[config.mk]
export PLATFORM = ihp-sg13g2
export DESIGN_NAME = alu_op_sequencer
export DESIGN_NICKNAME = d
export VERILOG_FILES = /design/src/rtl/alu_op_sequencer.sv
export SDC_FILE = /design/constraint.sdc
export NUM_CORES = 1
export LEC_CHECK = 0
export ABC_AREA = 0
export BUFFER_PORTS_ARGS = -buffer_cell sg13g2_buf_2
export CAP_MARGIN = 40
export CELL_PAD_IN_SITES_DETAIL_PLACEMENT = 1
export CELL_PAD_IN_SITES_GLOBAL_PLACEMENT = 1
export CORE_UTILIZATION = 54
export CTS_CLUSTER_DIAMETER = 30
export DETAILED_ROUTE_END_ITERATION = 6
export GPL_TIMING_DRIVEN = 0
export PLACE_DENSITY = 0.88
export SYNTH_ARGS = -nofsm -noshare
export SYNTH_HDL_FRONTEND = slang
export SYNTH_SLANG_ARGS = --single-unit
[constraint.sdc]
create_clock -name clk -period 3.1 [get_ports clk]
set_input_delay 0.31 -clock clk [delete_from_list [all_inputs] [get_ports clk]]
set_output_delay 0.31 -clock clk [all_outputs]
set_load 0.01 [all_outputs]
[src/rtl/alu_op_sequencer.sv]
// Command sequencer for the combinational 32-bit ALU: owns an 8-entry register file,
// issues registered operands to the ALU, writes results back and returns them.
//   state  | meaning
//   S_IDLE | accepting loads and commands
//   S_EXEC | operands on the ALU, result captured at the closing edge
//   S_RESP | response held until rsp_ready
module alu_op_sequencer #(
  parameter int DATA_W = 32,
  parameter int AW     = 3,
  parameter int CNT_W  = 16
) (
  input  logic              clk,
  input  logic              rst_n,
  input  logic              load_valid,
  output logic              load_ready,
  input  logic [AW-1:0]     load_addr,
  input  logic [DATA_W-1:0] load_data,
  input  logic              cmd_valid,
  output logic              cmd_ready,
  input  logic [3:0]        cmd_op,
  input  logic [AW-1:0]     cmd_rd,
  input  logic [AW-1:0]     cmd_rs1,
  input  logic [AW-1:0]     cmd_rs2,
  output logic [DATA_W-1:0] alu_op1,
  output logic [DATA_W-1:0] alu_op2,
  output logic [3:0]        alu_control,
  input  logic [DATA_W-1:0] alu_result,
  input  logic              alu_zero,
  output logic              rsp_valid,
  input  logic              rsp_ready,
  output logic [DATA_W-1:0] rsp_data,
  output logic              rsp_zero,
  output logic              rsp_err,
  output logic [CNT_W-1:0]  ops_done
);

  localparam int NREGS = 1 << AW;

  typedef enum logic [1:0] {S_IDLE, S_EXEC, S_RESP} state_t;

  state_t            state, state_nxt;
  logic [DATA_W-1:0] rf [NREGS];
  logic [AW-1:0]     rd_q;
  logic              cmd_fire;
  logic              load_fire;

  assign cmd_fire  = cmd_valid && cmd_ready;
  assign load_fire = load_valid && load_ready;

  always_ff @(posedge clk) begin
    if (!rst_n) state <= S_IDLE;
    else        state <= state_nxt;
  end

  always_comb begin
    state_nxt  = state;
    cmd_ready  = 1'b0;
    load_ready = 1'b0;
    rsp_valid  = 1'b0;
    case (state)
      S_IDLE: begin
        cmd_ready  = 1'b1;
        load_ready = 1'b1;
        if (cmd_valid) state_nxt = cmd_op[3] ? S_RESP : S_EXEC;
      end
      S_EXEC: state_nxt = S_RESP;
      S_RESP: begin
        rsp_valid = 1'b1;
        if (rsp_ready) state_nxt = S_IDLE;
      end
      default: state_nxt = S_IDLE;
    endcase
  end

  // Loads and command operand reads share the IDLE edge; the command sees pre-load values.
  always_ff @(posedge clk) begin
    if (!rst_n) begin
      for (int i = 0; i < NREGS; i++) rf[i] <= '0;
      rd_q        <= '0;
      alu_op1     <= '0;
      alu_op2     <= '0;
      alu_control <= 4'b0000;
      rsp_data    <= '0;
      rsp_zero    <= 1'b0;
      rsp_err     <= 1'b0;
      ops_done    <= '0;
    end else begin
      if (load_fire) rf[load_addr] <= load_data;
      if (cmd_fire) begin
        if (!cmd_op[3]) begin
          alu_op1     <= rf[cmd_rs1];
          alu_op2     <= rf[cmd_rs2];
          alu_control <= cmd_op;
          rd_q        <= cmd_rd;
        end else begin
          rsp_err  <= 1'b1;
          rsp_data <= '0;
          rsp_zero <= 1'b0;
        end
      end
      if (state == S_EXEC) begin
        rf[rd_q] <= alu_result;
        rsp_data <= alu_result;
        rsp_zero <= alu_zero;
        rsp_err  <= 1'b0;
        ops_done <= ops_done + CNT_W'(1);
      end
    end
  end

endmodule

==> results.cfg, run 1 <==
[outcome]
status = finished, violations left
violations = max-fanout violations

[clocking]
cts_resized = 0
postCtsSetupBuffers = 0
cts.sinks = 378
tritoncts = built
cts_hold_buffers = 0
htreeDepth = 5
cts_root_buf = buf_8
clk_latency_ns = 0.50
cts_inserted_buffers = 162
clk_pin_slew_worst_paths_ns = 0.02
clk_path_buf_depth = 4

[logic_synthesis]
avgSynthCellArea_um2 = 22.4
netlist.area_leader.share_pct = 49.0
yosysWarnings = 1
synthDistinctLibCells = 34
netlist_instances = 1687
ys_ff_latch = 378
yosysSeqAreaShare_pct = 49.0
synth_area_leaders = dfrbpq_1 49%, mux2_1 14%, mux4_1 13%
yosys-top-cells-count = 378 x dfrbpq_1, 303 x and2_1, 300 x mux2_1
synthFlopType = dfrbpq_1
syn-cell-area_um2 = 37800
synth_top_cell_by_area = dfrbpq_1
synth_most_common_cell = dfrbpq_1

[placement]
dp_slack_ns = 0.739
port_buffers = 198
gp_congestion = 0.530
post-dp-hpwl_mm = 75.1

[routing]
firstDrtPassIters = 5
wl_mm = 123
antenna_left = 0
drc = 0
wl_per_cell_um = 46.4
num_vias = 18244
drtIter0Drc = 1481
viasPerCell = 6.89

[sta]
whs_ns = 0.0472
fin_ws_ns = 0.604
slew_headroom_pct = 76.4
tightest_slew_ns = 0.593
setup_viol_count_final = 0
rsz0062_at_grt = false
fin_skew_ns = 0.0137
fmax_mhz = 401
maxSlewViolCount = 0
fin_setup_tns_ns = 0
period_share_pct = 80.5
drv_fanout = 1
fin_crit_ns = 2.50
hold_violations = 0

[worst_hold_path]
hold_class = in -> reg
min_path_cells = 3
holdCritStartpoint = alu_result[7]
hold_end = rsp_data[7]$_SDFFE_PN0P_

[global_routing]
grt_util_all_layers_pct = 17.6
grt_overflow_total = 0
grt_pass1_vias = 18616
grt_max_degree = 17
antenna_found_initial = 0
grt_pass1_wl_mm = 174

[power]
peakVddDrop_mv = 4.09
p_total_w = 0.0186
p_leak_nw = 1260
pwr_density_cell_nw_per_um2 = 362

[worst_setup_path]
cp_max_fo = 8
worst-setup-path-type = reg -> reg
reg2reg_depth = 11
max_stage_delay_ns = 0.33
critPathCaptureType = register
crit_buf_inv = 8
cp_common_cell = buf_1
reg2reg_from = state[0]$_SDFFE_PN0P_
required_ns = 3.44
crit_slowest_cell = buf_1
cp.arrival_ns = 2.84
cp-start-kind = register
crit_chain = buf_4 > buf_1 > nor2_1 > and2_1 > buf_2 > buf_1 > buf_4 > buf_1 > buf_2 > buf_1 > a21oi_1
crit_family = buffers and inverters
regToRegSetupSlack_ns = 0.60
r2r_end = alu_op2[3]$_SDFFE_PN0P_

[layout]
final_nets = 2650
antenna_cells = 0
syn_to_final_growth_pct = 35.7
drive_above_1_share_pct = 20.3

[die]
taps = 0
fp.dieW_um = 300
io_pins = 207
start_util_pct = 54.9
core.rowCount = 69
dieHeight_um = 300
die-area_um2 = 89700
coreArea_um2 = 68900

[job]
drv_cap = 0
registers in the layout (all words and copies together) (netlist names):
signal / flops
rf: 256
alu_op1: 32
ops_done: 16
rsp_zero: 1
alu_control: 3
state: 2
rsp_err: 1
rsp_data: 32
rd_q: 3
alu_op2: 32
final cells by class:
class                      count  area, um2
buffer                       192       2490
clock buffer                 187       7550
clock inverter                59        379
fill                        3661      17600
inverter                       4       21.8
multi-input combinational   1111      16700
sequential                   378      18500
tie                          379       2750
timing repair buffer         336       2840
metrics by stage:
stage / util, % / instance area (um2) / cells
6_report: 74.5 / 51300 / 2646
5_1_grt: 74.5 / 51300 / 2646
4_1_cts: 74.4 / 51200 / 2641
3_5_place_dp: 62.9 / 43300 / 2395
3_3_place_gp: 61.5 / 42300 / 2262
2_1_floorplan: - / 40500 / 2064
layer usage:
metal	share of wire (%)	track usage, %	vias up	wire length, um
Metal3	40	24.8	943	48800
Metal5	0.059	0	-	73
Metal1	-	-	7909	-
Metal4	7.3	2.19	16	8920
Metal2	53	45.9	9376	65000
worst max path at each step:
stage	startpoint	endpoint	slack [ns]	depth (start not counted)
floorplan	rst_n	rf[6][10]$_SDFFCE_PN0P_	1.83	8
global placement	cmd_rs1[2]	alu_op1[4]$_SDFFE_PN0P_	1.45	6
detailed placement	rst_n	rf[1][20]$_SDFFCE_PN0P_	0.74	11
CTS	state[0]$_SDFFE_PN0P_	alu_op2[3]$_SDFFE_PN0P_	0.63	11
global route	state[0]$_SDFFE_PN0P_	alu_op2[3]$_SDFFE_PN0P_	0.51	11
finish	state[0]$_SDFFE_PN0P_	alu_op2[3]$_SDFFE_PN0P_	0.60	11
logic make-up after synthesis:
group                  synth area share [%]
multiplexers                           27.3
flip-flops                             49.0
other                                0.0384
buffers and inverters                  6.66
AO/OA/AOI/OAI                          6.26
AND/OR/NAND/NOR                        10.5
XOR/XNOR                              0.230
report_power, final:
part	total [W]	switching, W	internal [W]
logic	0.00106	0.000576	0.000481
registers	0.00690	0.0000801	0.00682
clock network	0.0106	0.00282	0.00781
total	0.0186	0.00347	0.0151
worst register-to-register path: stages (launching register included):
cell and delay [ns]:
dfrbpq_1 0.19, buf_4 0.09, buf_1 0.16, nor2_1 0.15, and2_1 0.12, buf_2 0.09, buf_1 0.27, buf_4 0.22
buf_1 0.32, buf_2 0.22, buf_1 0.33, a21oi_1 0.18
cells in the final DEF, fill, tap and decap left out, types with 2 or more instances in the layout:
cell type / n
xor2_1: 4
dfrbpq_1: 378
nor2_1: 9
buf_2: 258
dlygate4sd3_1: 5
and2_1: 303
o21ai_1: 73
nor3_2: 4
inv_2: 23
nand4_1: 5
mux2_1: 300
nand2b_1: 8
inv_1: 37
a21oi_1: 140
nand3_1: 3
xnor2_1: 2
buf_16: 156
nand2b_2: 2
buf_8: 66
or3_1: 8
a21o_1: 33
mux4_1: 128
tiehi: 378
buf_4: 22
nand3b_1: 3
inv_4: 3
nor2b_1: 68
or2_1: 3
buf_1: 208
nand2_1: 9
(Power assumes the default switching activity.)
==> run 2: changes to the inputs <==
--- a/config.mk
+++ b/config.mk
@@ -10,11 +10,11 @@
 export CAP_MARGIN = 40
 export CELL_PAD_IN_SITES_DETAIL_PLACEMENT = 1
 export CELL_PAD_IN_SITES_GLOBAL_PLACEMENT = 1
-export CORE_UTILIZATION = 54
+export CORE_UTILIZATION = 51
 export CTS_CLUSTER_DIAMETER = 30
 export DETAILED_ROUTE_END_ITERATION = 6
 export GPL_TIMING_DRIVEN = 0
-export PLACE_DENSITY = 0.88
+export PLACE_DENSITY = 0.84
 export SYNTH_ARGS = -nofsm -noshare
 export SYNTH_HDL_FRONTEND = slang
 export SYNTH_SLANG_ARGS = --single-unit
==> constraint.sdc (replaced) <==
create_clock -name clk -period 2.5 [get_ports clk]
set_input_delay 0.25 -clock clk [delete_from_list [all_inputs] [get_ports clk]]
set_output_delay 0.25 -clock clk [all_outputs]
set_load 0.01 [all_outputs]
==> results.cfg, run 2 (synthesized netlist as in run 1, its figures left out) <==
[placement]
post-dp-hpwl_mm = 74.6
gp_congestion = 0.511
port_buffers = 198

[routing]
viasPerCell = 6.94
wl_mm = 126
drtIter0Drc = 1818
firstDrtPassIters = 5
num_vias = 18589
drc = 0
antenna_left = 0
wl_per_cell_um = 47.2

[global_routing]
grt_pass1_vias = 19039
antenna_found_initial = 0
grt_util_all_layers_pct = 17.3
grt_pass1_wl_mm = 179
grt_overflow_total = 0
grt_max_degree = 17

[sta]
tightest_slew_ns = 0.571
hold_violations = 0
rsz0062_at_grt = false
maxSlewViolCount = 0
fmax_mhz = 434
period_share_pct = 92.2
fin_setup_tns_ns = 0
setup_viol_count_final = 0
fin_crit_ns = 2.31
slew_headroom_pct = 77.2
fin_skew_ns = 0.0217
drv_fanout = 1

[die]
coreArea_um2 = 72900
core.rowCount = 71
dieHeight_um = 307
taps = 0
die-area_um2 = 94400
fp.dieW_um = 307
io_pins = 207
start_util_pct = 51.8

[worst_setup_path]
cp_common_cell = buf_1
cp.arrival_ns = 2.66
required_ns = 2.85
crit_chain = buf_4 > buf_1 > nor2_1 > and2_1 > buf_2 > buf_1 > buf_4 > buf_1 > buf_2 > buf_1 > a21oi_1
critPathCaptureType = register
worst-setup-path-type = reg -> reg
max_stage_delay_ns = 0.32
cp_max_fo = 8
cp-start-kind = register
crit_slowest_cell = buf_1

[worst_hold_path]
hold_class = in -> reg

[power]
pwr_density_cell_nw_per_um2 = 448
clock_power_share_pct = 57.4
p_total_w = 0.0232
internal-power_w = 0.0188
switching_power_w = 0.00440
combPwrFrac_pct = 5.8
switching_share_pct = 19.0
peakVddDrop_mv = 11.2
p_leak_nw = 1510
seq_power_share_pct = 36.9

[layout]
final_cell_mix = 378 x dfrbpq_1, 378 x tiehi, 303 x and2_1, 300 x mux2_1, 259 x buf_2
syn_to_final_growth_pct = 37.1
drive_above_1_share_pct = 19.9
final_nets = 2684
largest_reg_flops = 256
antenna_cells = 0
regMostFlops = rf

[outcome]
status = finished, violations left
violations = max-fanout violations

[clocking]
cts_inserted_buffers = 166
htreeDepth = 5
tritoncts = built
clk_pin_slew_worst_paths_ns = 0.02
clk_path_buf_depth = 4
cts_root_buf = buf_8
postCtsSetupBuffers = 0
clk_latency_ns = 0.51
cts.sinks = 378

[job]
drv_cap = 0
[run 2: power groups by stage]
stage	clock network [W]	logic, W	registers [W]
final	0.0133	0.00134	0.00855
after detailed placement	0	0.00120	0.00859
after global routing	0.0136	0.00141	0.00856
after CTS	0.0131	0.00127	0.00854
after floorplan	0	0.000760	0.00858
after global placement	0	0.00111	0.00858
[run 2: metal layers]
metal | track usage [%] | vias up | routed length (um)
Metal1 | - | 7970 | -
Metal2 | 45.1 | 9351 | 65300
Metal3 | 23.7 | 1236 | 48200
Metal4 | 2.73 | 32 | 12300
Metal5 | 0.139 | - | 496
[run 2: repair_timing]
action	in CTS	in global routing
gates resized for setup	0	1
hold buffers	35	0
endpoints found under the hold margin	35	0
setup endpoints to repair	0	3
[run 2: path summary, 6_finish.rpt]
check	start	end	slack [ns]	cells after the start
setup reg to reg	state[0]$_SDFFE_PN0P_	alu_op1[29]$_SDFFE_PN0P_	0.19	11
hold reg to reg	rsp_err$_SDFFE_PP0P_	rsp_err$_SDFFE_PP0P_	0.30	2
setup / recovery	state[0]$_SDFFE_PN0P_	alu_op1[29]$_SDFFE_PN0P_	0.19	11
hold / removal	cmd_rd[1]	rd_q[1]$_SDFFE_PN0P_	0.04	3
[run 2: metrics by stage]
step	hold WS [ns]	area, um2	util, %	worst slack (ns)	instances
finish	0.0441	51800	71.1	0.195	2677
global route	0.00708	51800	71.1	0.0518	2677
CTS	0.0121	51800	71.1	0.130	2677
detailed placement	0.294	43300	59.4	0.175	2395
global placement	0.289	42300	58.1	0.921	2262
floorplan	0.290	40500	-	1.29	2064
[run 2: final cells by class]
type / count / area, um2
clock buffer: 189 / 7590
inverter: 4 / 21.8
tie: 379 / 2750
sequential: 378 / 18500
timing repair buffer: 366 / 3330
buffer: 192 / 2490
multi-input combinational: 1111 / 16700
fill: 3925 / 21100
clock inverter: 58 / 352
[run 2: critical path: cells and delay by family (launching register included)]
family	cells	cell delay, ns
compound gates	1	0.16
buf+inv	8	1.63
flops	1	0.18
simple gates	2	0.20
